==> config.mk <==
export PLATFORM = ihp-sg13g2
export DESIGN_NAME = forwarding_hazard_unit
export DESIGN_NICKNAME = d
export VERILOG_FILES = /design/src/rtl/forwarding_hazard_unit.sv
export SDC_FILE = /design/constraint.sdc
export NUM_CORES = 1
export LEC_CHECK = 0
export BUFFER_PORTS_ARGS = -buffer_cell sg13g2_buf_2
export CORE_MARGIN = 30
export CORE_UTILIZATION = 45
export DETAILED_ROUTE_END_ITERATION = 8
export PLACE_DENSITY = 0.78
export SETUP_SLACK_MARGIN = 0.15
export SKIP_CTS_REPAIR_TIMING = 1
export SYNTH_ARGS = -nofsm -noshare
export SYNTH_HDL_FRONTEND = slang
export SYNTH_SLANG_ARGS = --single-unit
==> constraint.sdc <==
create_clock -name clock -period 1.9 [get_ports clock]
set_clock_uncertainty 0.2 [all_clocks]
set_input_delay 0.19 -clock clock [delete_from_list [all_inputs] [get_ports clock]]
set_output_delay 0.19 -clock clock [all_outputs]
set_load 0.005 [all_outputs]
==> src/rtl/forwarding_hazard_unit.sv <==
// Forwarding-select and load-use hazard control for the 16-bit, 8-register pipelined core.
// Shadows the in-flight writers of the datapath and advances them in lockstep with its pipeline registers.
module forwarding_hazard_unit #(
   parameter int REG_W = 3,
   parameter int CNT_W = 16
) (
   input  logic             clock,
   input  logic             reset_n,
   input  logic             id_valid,
   input  logic [REG_W-1:0] id_rs,
   input  logic [REG_W-1:0] id_rt,
   input  logic             id_uses_rs,
   input  logic             id_uses_rt,
   input  logic [REG_W-1:0] id_dest,
   input  logic             id_regwrite,
   input  logic             id_memread,
   input  logic             flush,
   input  logic             mem_wait,
   output logic [1:0]       forwardA,
   output logic [1:0]       forwardB,
   output logic             stall,
   output logic             bubble,
   output logic [CNT_W-1:0] stall_count
);

   typedef struct packed {
      logic             valid;
      logic [REG_W-1:0] dest;
      logic             regwrite;
      logic             memread;
   } slot_t;

   typedef enum logic [0:0] {
      RUN   = 1'b0,
      STALL = 1'b1
   } state_e;

   localparam logic [1:0]       FWD_RF  = 2'b00;
   localparam logic [1:0]       FWD_MEM = 2'b10;
   localparam logic [1:0]       FWD_WB  = 2'b01;
   localparam logic [REG_W-1:0] R0      = {REG_W{1'b0}};
   localparam logic [CNT_W-1:0] CNT_ONE = {{(CNT_W-1){1'b0}}, 1'b1};
   localparam logic [CNT_W-1:0] CNT_MAX = {CNT_W{1'b1}};
   localparam slot_t            EMPTY   = '{valid: 1'b0, dest: R0, regwrite: 1'b0, memread: 1'b0};

   // A writer in WB needs no bypass (the bank writes before it reads), so only EX and MEM are shadowed.
   slot_t            ex_q, ex_d, mem_q, mem_d;
   logic [1:0]       fwd_a_q, fwd_a_d, fwd_b_q, fwd_b_d;
   state_e           state_q, state_d;
   logic [CNT_W-1:0] cnt_q, cnt_d;
   logic             hit_rs_s, hit_rt_s, hz_s;

   function automatic logic writes_reg(input slot_t s, input logic [REG_W-1:0] r);
      return s.valid & s.regwrite & (s.dest != R0) & (s.dest == r);
   endfunction

   // The EX producer wins over MEM; a load still in EX has no result yet and cannot be bypassed.
   function automatic logic [1:0] fwd_sel(input logic used, input logic [REG_W-1:0] src,
                                          input slot_t ex, input slot_t mem);
      logic [1:0] sel;
      sel = FWD_RF;
      if (!used) begin
         sel = FWD_RF;
      end else if (writes_reg(ex, src) && !ex.memread) begin
         sel = FWD_MEM;
      end else if (writes_reg(mem, src)) begin
         sel = FWD_WB;
      end else begin
         sel = FWD_RF;
      end
      return sel;
   endfunction

   // Load-use hazard: the decode instruction reads the destination of a load sitting in EX.
   always_comb begin
      hit_rs_s = id_uses_rs & writes_reg(ex_q, id_rs);
      hit_rt_s = id_uses_rt & writes_reg(ex_q, id_rt);
      hz_s     = id_valid & ex_q.memread & (hit_rs_s | hit_rt_s);
   end

   assign stall  = reset_n & hz_s & ~flush & ~mem_wait;
   assign bubble = reset_n & (hz_s | flush) & ~mem_wait;

   // Next-state: shadow slots, operand selects, FSM and stall counter.
   always_comb begin
      ex_d    = ex_q;
      mem_d   = mem_q;
      fwd_a_d = fwd_a_q;
      fwd_b_d = fwd_b_q;
      state_d = state_q;
      cnt_d   = cnt_q;
      if (mem_wait) begin
         state_d = state_q;
      end else begin
         mem_d = ex_q;
         if (flush || hz_s) begin
            ex_d    = EMPTY;
            fwd_a_d = FWD_RF;
            fwd_b_d = FWD_RF;
         end else begin
            ex_d    = '{valid: id_valid, dest: id_dest, regwrite: id_regwrite, memread: id_memread};
            fwd_a_d = id_valid ? fwd_sel(id_uses_rs, id_rs, ex_q, mem_q) : FWD_RF;
            fwd_b_d = id_valid ? fwd_sel(id_uses_rt, id_rt, ex_q, mem_q) : FWD_RF;
         end
         if (flush) begin
            state_d = RUN;
         end else begin
            case (state_q)
               RUN:     state_d = hz_s ? STALL : RUN;
               STALL:   state_d = RUN;
               default: state_d = RUN;
            endcase
         end
         if (hz_s && !flush && (cnt_q != CNT_MAX)) begin
            cnt_d = cnt_q + CNT_ONE;
         end else begin
            cnt_d = cnt_q;
         end
      end
   end

   // State registers.
   always_ff @(posedge clock or negedge reset_n) begin
      if (!reset_n) begin
         ex_q    <= EMPTY;
         mem_q   <= EMPTY;
         fwd_a_q <= FWD_RF;
         fwd_b_q <= FWD_RF;
         state_q <= RUN;
         cnt_q   <= {CNT_W{1'b0}};
      end else begin
         ex_q    <= ex_d;
         mem_q   <= mem_d;
         fwd_a_q <= fwd_a_d;
         fwd_b_q <= fwd_b_d;
         state_q <= state_d;
         cnt_q   <= cnt_d;
      end
   end

   assign forwardA    = fwd_a_q;
   assign forwardB    = fwd_b_q;
   assign stall_count = cnt_q;

endmodule
==> Yosys cells after proc, flatten, opt, wreduce, memory -nomap -nowiden <==
Index checks and enable logic that the tools add are counted.
{ "word_totals": {"regBits": 31, "in_bits": 18} }
{ "classes": {"addsub": 1, "n_eq_ne": 5, "muxes": 11, "n_bitwise": 21, "n_reduce_logical": 10} }
{ "op_table": {"columns": ["operator", "n"], "rows": [
  ["AND 1 bit", 17],
  ["adder 16 x 1 -> 16 bit, second input constant", 1],
  ["two-way mux 2 bit", 8],
  ["!= test 16 bit, second input constant", 1],
  ["== test 3 bit", 4],
  ["two-way mux 6 bit", 1],
  ["nonzero test 3 bit", 2],
  ["logical AND 1 bit", 4],
  ["logical NOT 1 bit", 2],
  ["two-way mux 1 bit", 2],
  ["inverter 1 bit", 2],
  ["bitwise OR 1 bit", 2],
  ["AND reduction 2 bit", 1],
  ["logical OR 1 bit", 1]
]} }

==> Depth between registers and ports, before layout <==
Gate-level depths: netlist (run 1).
{ "depth": {"depth_word": 9, "depth_mapped": 6, "mapped_depth_nobuf": 5} }

==> Worst setup path before layout (run 1) <==
No wires, ideal clock.
{ "synth_path": {"kind": "register to register", "startpoint": "reg ex_q[3] in the netlist's numbering", "endpoint": "reg cnt_q[13] (netlist: stall_count[13])", "t_arrival_ps": 994, "required_ps": 1582, "setup_slack_ps": 588, "stages_incl_launch_ff": 7, "n_path_buf": 1, "path_cell_list": "dfrbpq_1 xnor2_1 nand4_1 a21oi_2 buf_8 nand4_1 mux2_1"} }
{ "synth_between": {"elab_chain_cells": 9} }
{ "synth_rtl": {"columns": ["element", "line", "rtl"], "rows": [
  ["start, declared", "47", "slot_t ex_q, ex_d, mem_q, mem_d;"],
  ["start signal, assigned", "125", "ex_q <= EMPTY;"],
  ["start signal, assigned", "132", "ex_q <= ex_d;"],
  ["nonzero test 3 bit", "54", "return s.valid & s.regwrite & (s.dest != R0) & (s.dest == r);"],
  ["AND 1 bit (2 in a row)", "54", null],
  ["AND 1 bit, on equally long branches", "76, 77", null],
  ["bitwise OR 1 bit *", "78", "hz_s = id_valid & ex_q.memread & (hit_rs_s | hit_rt_s);"],
  ["AND 1 bit *", "78", null],
  ["logical AND 1 bit * (2 in a row)", "114", "if (hz_s && !flush && (cnt_q != CNT_MAX)) begin"],
  ["AND reduction 2 bit (no line) *", null, null],
  ["end signal, assigned", "130", "cnt_q <= {CNT_W{1'b0}};"],
  ["end signal, assigned", "137", "cnt_q <= cnt_d;"],
  ["end, declared", "50", "logic [CNT_W-1:0] cnt_q, cnt_d;"]
]} }
Mark *: on every way between the ends. The rest lies on a longest branch, timed or not.
A chain may end at the register's enable or synchronous reset.

==> Final worst setup path (run 1) <==
{ "layout_path": {"startpoint": "reg ex_q[3] in the netlist's numbering", "endpoint": "out stall"} }
{ "layout_between": {"elab_chain_cells": 9} }
{ "layout_rtl": {"columns": ["element", "line", "rtl"], "rows": [
  ["nonzero test 3 bit", "54", null],
  ["AND 1 bit (2 in a row)", "54", null],
  ["AND 1 bit, on equally long branches", "76, 77", null],
  ["bitwise OR 1 bit *", "78", null],
  ["AND 1 bit *", "78", null],
  ["AND 1 bit * (3 in a row)", "81", "assign stall = reset_n & hz_s & ~flush & ~mem_wait;"],
  ["end, declared", "21", "output logic stall,"]
]} }
Marks and branches as above.

==> results.yml, run 1 <==
outcome:
  status: "complete, but fails checks"
  violations: "hold timing"
worst_setup_path:
  cpMaxStageDelayCell: "dfrbpq_1"
  crit_type: "reg2out"
  path_common_cell: "buf_2"
  end_kind: "output port"
  crit_arrival_ns: 1.24
  worstPathMaxFanout: 6
  path_cells: "xnor2_1 -> nand4_1 -> a21oi_2 -> buf_2 -> and3_1 -> buf_2"
  critPathLaunchType: "flop"
  path_buf_inv: 2
  worstPathRequired_ns: 1.51
  worst_path_largest_cell_delay_ns: 0.23
  critPathTopFamily: "simple AND/OR/NAND/NOR gates"
floorplanning:
  dieArea_um2: 19700
  core_area_um2: 6360
  tapCellCount: 0
  io_pins: 40
  die_x_um: 140
  rows: 21
  initial_core_util: 0.458
  die_y_um: 140
yosys:
  synth_area_um2: 2910
  synth_most_common_cell: "dfrbpq_1"
  synth_comb_area_leader: "simple AND/OR/NAND/NOR gates"
  synth_seq_cells: 31
  yosysWarnings: 1
  yosysSeqAreaShare: 0.522
  synth_top_flop_cell: "dfrbpq_1"
  yosysTopAreaCell: "dfrbpq_1"
  synth.avg_cell_area_um2: 18.8
  synth-compound-area-share: 0.0548
  synth.distinct_cells: 26
  ys_top_cells_by_area: "dfrbpq_1, xnor2_1, nand4_1"
  synth.net_count: 173
  synth_common_cells: "dfrbpq_1, xnor2_1, and2_1, nand4_1, nand2_1"
  yosys.area_share.simple: 0.233
  synthXorXnorAreaFrac: 0.110
  synth_top_area_frac: 0.522
  synth_mux_area_frac: 0.0561
  netlist_instances: 155
cells_and_area:
  area_delta_synth_final_pct: 21.7
  antenna_cells: 0
  fillers: 354
  fin_nets: 239
  drive_gt1_frac: 0.232
  fin_util: 0.557
sta:
  max-slew-margin-rel: 0.912
  drv_fanout: 0
  final-hold-violation-count: 1
  tns_ns: 0
  worst_pin_slew_ns: 0.220
  fmax_ghz: 0.612
  rsz0062_at_grt: "no"
  timing.hold.ws_ns: -0.000733
  min_period_ns: 1.63
  setup_viol: 0
  drv_slew: 0
  fin_crit_sh: 0.860
drt:
  ant_nets: 0
  drt_wl_total_um: 5860
  top_layer: "Metal4"
  firstDrtPassIters: 4
  metal3RoutedLength_um: 2560
  drc: 0
  dr_wl_metal4_um: 84
  drt-initial-drc-count: 86
  wl_per_cell_um: 26.6
  wl_metal2_um: 3220
  vias: 1346
  post_drt_via_cell_ratio: 6.12
clocking:
  clk_pin_slew_worst_paths_ns: 0.04
  worstSkewPairLatency_ns: 0.22
  tritoncts: "done"
  clockBufferDepth: 2
  cts_root_buf: "buf_4"
  clock_sinks: 31
  cts-htree-levels: 3
  cts-buffers-inserted: 9
global_routing:
  grt_max_degree: 9
  antenna_found_initial: 0
  grt_pass1_vias: 1436
  grt_first_pass_wirelength_um: 9180
  grt_usage: 0.0427
  grt_overflow: 0
place:
  port_buffers: 39
  place_hpwl_um: 4720
  gp_congestion: 0.535
hold_path:
  min_path_type: "in2reg"
pwr:
  power_density_nw_per_um2: 372
  power_w: 0.00132
  power_leakage_nw: 194
  ir_worst_vdd_mv: 3.45
flow_run:
  cap_violations: 0
placed cells by master, fill, tap and decap left out:
cell	count
buf_2	40
dfrbpq_1	31
xnor2_1	22
nand4_1	16
and2_1	16
buf_1	15
nand2_1	12
mux2_1	9
buf_4	9
nand3_1	8
a21o_1	7
dlygate4sd3_1	5
nor3_1	4
inv_1	4
o21ai_1	4
and4_1	3
nor2b_1	3
and3_1	2
nor2_1	2
nor2_2	1
or3_1	1
a21oi_2	1
a21oi_1	1
a22oi_1	1
nand2b_1	1
nor4_1	1
or2_1	1
stage by stage:
| stage | hold WS, ns | worst slack, ns | cell area [um^2] | std cells |
|---|---|---|---|---|
| finish | -0.000733 | 0.266 | 3550 | 220 |
| detailed placement | 0.0856 | 0.366 | 3300 | 201 |
| global route | 0.00154 | 0.145 | 3550 | 220 |
| floorplan | 0.0722 | 0.588 | 2910 | 155 |
| CTS | -0.0554 | 0.154 | 3430 | 211 |
| global placement | 0.0858 | 0.400 | 3300 | 201 |
where the power goes:
part	internal (W)	switching [W]	total [W]
Clock	0.000174	0.000145	0.000319
Sequential	0.000901	0.0000138	0.000915
Combinational	0.0000461	0.0000395	0.0000856
layout make-up:
cell class	count	area, um^2	share of cell area
multi-input combinational	116	1320	0.373
sequential	31	1520	0.428
clock buffer	9	131	0.0368
timing repair buffer	60	553	0.156
inverter	3	16.3	0.00461
clock inverter	1	5.44	0.00154
worst register-to-register path: cells and delay by family (launching register included):
family / cells / stage delay (ns)
AO/OA/AOI/OAI: 1 / 0.13
AND/OR/NAND/NOR: 2 / 0.36
XOR/XNOR: 2 / 0.26
flip-flops: 1 / 0.23
buffers and inverters: 2 / 0.29
cell families after synthesis:
family                 Yosys count
flip-flops                      31
AND/OR/NAND/NOR                 71
multiplexers                     9
AO/OA/AOI/OAI                   14
buffers and inverters            8
XOR/XNOR                        22
metal layers:
layer	vias to the layer above	track usage
Metal4	0	0
Metal3	23	0.0677
Metal5	-	0
Metal1	707	-
Metal2	616	0.107
flip-flops by register name, summed over array words and instances, names as in the netlist:
name         cells
stall_count     16
ex_q             6
mem_q            5
forwardA         2
forwardB         2
final timing paths:
check	from	endpoint	slack, ns	cells after the start
max in group asynchronous	reset_n	mem_q[3]	1.06	3
worst max register to register	ex_q[3]	stall_count[8]	0.32	7
worst max-delay path	ex_q[3]	stall	0.27	6
min in group asynchronous	reset_n	stall_count[8]	0.16	2
worst min-delay path	id_valid	ex_q[5]	-0.0007	3
worst min register to register	stall_count[5]	stall_count[5]	0.10	1
No activity file was read; power rests on OpenSTA's default activity.
==> run 2: changes to the inputs <==
CELL_PAD_IN_SITES_DETAIL_PLACEMENT = 1   (was default)
CELL_PAD_IN_SITES_GLOBAL_PLACEMENT = 1   (was default)
CORE_UTILIZATION = 47   (was 45)
PLACE_DENSITY = 0.95   (was 0.78)
==> results.yml, run 2 (synthesis gave the netlist of run 1 again) <==
outcome:
  status: "complete, no violations"
sta:
  drv_slew: 0
  max-slew-margin-rel: 0.893
  drv_fanout: 0
  final-hold-violation-count: 0
  timing.hold.ws_ns: 0.0454
  rsz0062_at_grt: "no"
  fin_crit_sh: 0.918
  setup_viol: 0
  min_period_ns: 1.74
  tns_ns: 0
  worst_pin_slew_ns: 0.267
  fmax_ghz: 0.573
global_routing:
  grt_pass1_vias: 1418
  grt_first_pass_wirelength_um: 10200
  antenna_found_initial: 0
  grt_usage: 0.0482
  grt_overflow: 0
  grt_max_degree: 9
drt:
  ant_nets: 0
  firstDrtPassIters: 4
  post_drt_via_cell_ratio: 6.54
  drt-initial-drc-count: 69
  wl_metal2_um: 4040
  vias: 1446
  dr_wl_metal4_um: 334
  metal3RoutedLength_um: 2760
  drc: 0
  drt_wl_total_um: 7140
  wl_per_cell_um: 32.3
worst_setup_path:
  critical_path.startpoint: "ex_q[2]"
  crit_arrival_ns: 1.64
  reg2reg_depth: 8
  worstPathMaxFanout: 7
  rr_startpoint: "ex_q[2]"
  critPathLaunchType: "flop"
  end_kind: "flop"
  worstPathRequired_ns: 1.80
  crit_type: "reg2reg"
place:
  post_dp_cell_area_um2: 3290
  port_buffers: 39
  place_hpwl_um: 5350
  gp_congestion: 0.501
cells_and_area:
  area_delta_synth_final_pct: 22.8
  fillers: 393
  layout_common_cells: "buf_2, dfrbpq_1, xnor2_1"
  postLayoutCellArea_um2: 3580
  antenna_cells: 0
  fin_util: 0.605
  largest_register_ffs: 16
  drive_gt1_frac: 0.244
  layout_commonest_cell: "buf_2"
  fin_nets: 240
pwr:
  ir_worst_vdd_mv: 1.65
  p_clk_frac: 0.249
  power.net_switching_w: 0.000221
  power_frac_comb: 0.069
  p_int_w: 0.00112
  seqPwrFrac: 0.682
  power_leakage_nw: 142
  p_sw_frac: 0.164
  power_density_nw_per_um2: 376
hold_path:
  hold_start: "id_uses_rs"
  min_path_type: "in2reg"
  whs_path_depth: 4
floorplanning:
  die_y_um: 139
  tapCellCount: 0
  dieArea_um2: 19200
  initial_core_util: 0.492
  io_pins: 40
  rows: 20
  die_x_um: 139
  core_area_um2: 5910
clocking:
  cts-htree-levels: 3
  clockBufferDepth: 2
  cts-buffers-inserted: 9
  clock_sinks: 31
  clk_pin_slew_worst_paths_ns: 0.04
  worstSkewPairLatency_ns: 0.22
  cts_root_buf: "buf_4"
  tritoncts: "done"
flow_run:
  cap_violations: 0
-- run 2: changes by cell type in the layout (fill, tap and decap cells not counted) --
cell,change
dlygate4sd3_1,+2
buf_1,-3
buf_2,+2
dfrbpq_1,-1
dfrbpq_2,+1
-- run 2: metrics by stage --
step	worst slack [ns]	total power [W]	instances
6_report	0.155	0.00134	221
5_1_grt	0.0413	0.00138	221
4_1_cts	0.0583	0.00133	210
3_5_place_dp	0.198	0.00100	200
3_3_place_gp	0.332	0.000997	200
2_1_floorplan	0.588	0.000964	155
-- run 2: routing by layer --
metal | vias up | global-route usage | share of wire
Metal5 | - | 0 | 0
Metal4 | 0 | 0.00210 | 0.047
Metal3 | 55 | 0.0674 | 0.39
Metal2 | 686 | 0.131 | 0.57
Metal1 | 705 | - | -
-- run 2: final timing paths --
path	endpoint	slack [ns]
setup reg to reg	stall_count[10]	0.16
setup / recovery	stall_count[10]	0.16
min in group asynchronous	stall_count[5]	0.35
hold / removal	forwardA[0]	0.05
max in group asynchronous	mem_q[5]	0.62
hold reg to reg	stall_count[5]	0.10
-- run 2: power by group through the flow --
stage                     Sequential, W  Clock, W  Combinational, W
after floorplan                0.000921         0         0.0000433
after CTS                      0.000916  0.000338         0.0000798
after global placement         0.000924         0         0.0000731
final                          0.000917  0.000334         0.0000926
after global routing           0.000918  0.000366         0.0000982
after detailed placement       0.000925         0         0.0000792
-- run 2: critical path: stages, from the launching register on --
cell and delay [ns]:
dfrbpq_1 0.24, xnor2_1 0.15, nand4_1 0.22, a21oi_2 0.13
buf_2 0.13, buf_1 0.13, buf_2 0.13, nand4_1 0.14
xnor2_1 0.13
-- run 2: cell type report --
cell class | instances | area, um^2 | area share
multi-input combinational | 116 | 1320 | 0.369
timing repair buffer | 61 | 582 | 0.163
inverter | 3 | 16.3 | 0.00457
clock inverter | 1 | 5.44 | 0.00152
clock buffer | 9 | 131 | 0.0365
sequential | 31 | 1520 | 0.425
==> run 3: changes to the inputs <==
HOLD_SLACK_MARGIN = 0.06   (was default)
==> results.yml, run 3 (synthesis gave the netlist of run 1 again) <==
hold_path:
  min_path_type: "in2reg"
  whs_path_depth: 4
worst_setup_path:
  cp_num_cells: 8
  reg2reg_depth: 8
  critPathLaunchType: "flop"
  crit_type: "reg2reg"
  crit_arrival_ns: 1.62
  end_kind: "flop"
  path_buf_inv: 3
  path_cells: "xnor2_1 -> nand4_1 -> a21oi_2 -> buf_2 -> buf_1 -> buf_2 -> nand4_1 -> xnor2_1"
  cpMaxStageDelayCell: "dfrbpq_1"
  critPathTopFamily: "buffers and inverters"
  worstPathRequired_ns: 1.80
  worstPathMaxFanout: 7
  worst_path_largest_cell_delay_ns: 0.25
global_routing:
  metal4_usage: 0.00210
  grt_util_metal3: 0.0674
  grt_usage: 0.0482
  grt_overflow: 0
  grt_pass1_vias: 1418
  grt_first_pass_wirelength_um: 10200
  grt_use_metal2: 0.131
  busiest_layer: "Metal2"
  grt_max_degree: 9
  antenna_found_initial: 0
clocking:
  cts_root_buf: "buf_4"
  cts-buffers-inserted: 9
  worstSkewPairLatency_ns: 0.22
  cts-htree-levels: 3
  clock_sinks: 31
  clockBufferDepth: 2
  tritoncts: "done"
  clk_pin_slew_worst_paths_ns: 0.04
drt:
  firstDrtPassIters: 4
  metal3RoutedLength_um: 2950
  dr_wl_metal4_um: 393
  post_drt_via_cell_ratio: 6.67
  wl_per_cell_um: 33.7
  wl_metal2_um: 4180
  drt-initial-drc-count: 90
  ant_nets: 0
  drt_wl_total_um: 7520
  vias: 1488
  drc: 0
floorplanning:
  dieArea_um2: 19200
  core_area_um2: 5910
  die_x_um: 139
  die_y_um: 139
  rows: 20
  io_pins: 40
  tapCellCount: 0
  initial_core_util: 0.492
place:
  place_hpwl_um: 5350
  port_buffers: 39
  dp_cells: 200
  gp_congestion: 0.501
cells_and_area:
  layout_commonest_cell: "buf_2"
  antenna_cells: 0
  fin_nets: 242
  drive_gt1_frac: 0.242
  fillers: 385
  largest_register_ffs: 16
  instances_no_fill: 223
  area_delta_synth_final_pct: 23.9
  layout_common_cells: "buf_2, dfrbpq_1, xnor2_1"
sta:
  drv_slew: 0
  setup_viol: 0
  tns_ns: 0
  rsz0062_at_grt: "no"
  fin_crit_sh: 0.904
  final-hold-violation-count: 0
  worst_pin_slew_ns: 0.281
  drv_fanout: 0
  fmax_ghz: 0.582
  min_period_ns: 1.72
  max-slew-margin-rel: 0.888
pwr:
  power_density_nw_per_um2: 374
  power_leakage_nw: 141
  ir_worst_vdd_mv: 4.33
outcome:
  status: "complete, no violations"
flow_run:
  cap_violations: 0
## run 3: path summary, 6_finish.rpt
path | startpoint | endpoint | slack, ns
setup / recovery | ex_q[2] | stall_count[3] | 0.18
min in group asynchronous | reset_n | stall_count[5] | 0.36
max in group asynchronous | reset_n | forwardB[1] | 0.62
setup reg to reg | ex_q[2] | stall_count[3] | 0.18
hold / removal | id_uses_rs | forwardA[0] | 0.04
hold reg to reg | forwardA[1] | forwardA[1] | 0.11
## run 3: stage by stage
| stage | setup slack [ns] | utilization | hold WS, ns | total power (W) | area [um^2] |
|---|---|---|---|---|---|
| 3_5_place_dp | 0.198 | 0.556 | 0.0882 | 0.00100 | 3290 |
| 3_3_place_gp | 0.332 | 0.556 | 0.0825 | 0.000997 | 3290 |
| 5_1_grt | 0.0621 | 0.610 | 0.0598 | 0.00139 | 3610 |
| 2_1_floorplan | 0.588 | - | 0.0722 | 0.000964 | 2910 |
| 4_1_cts | 0.0583 | 0.579 | -0.0498 | 0.00133 | 3430 |
| 6_report | 0.181 | 0.610 | 0.0436 | 0.00135 | 3610 |
## run 3: area by class of cell
| type | instances | area, um^2 | share of cell area |
|---|---|---|---|
| multi-input combinational | 116 | 1320 | 0.366 |
| inverter | 3 | 16.3 | 0.00452 |
| clock inverter | 1 | 5.44 | 0.00151 |
| clock buffer | 9 | 131 | 0.0362 |
| sequential | 31 | 1520 | 0.421 |
| timing repair buffer | 63 | 615 | 0.170 |
## run 3: routing by layer
metal   vias up  share of wire
Metal1      708              -
Metal2      727           0.56
Metal3       53           0.39
Metal4        0          0.052
Metal5        -              0
## run 3: report_power, final
part / internal (W) / switching (W)
clock: 0.000174 / 0.000162
sequential: 0.000901 / 0.0000161
combinational: 0.0000492 / 0.0000449
total: 0.00113 / 0.000223
## run 3: worst min-delay path, delay by kind of cell
kind            cells  cell delay [ns]
buf+inv             1             0.06
compound gates      1             0.11
simple gates        2             0.07
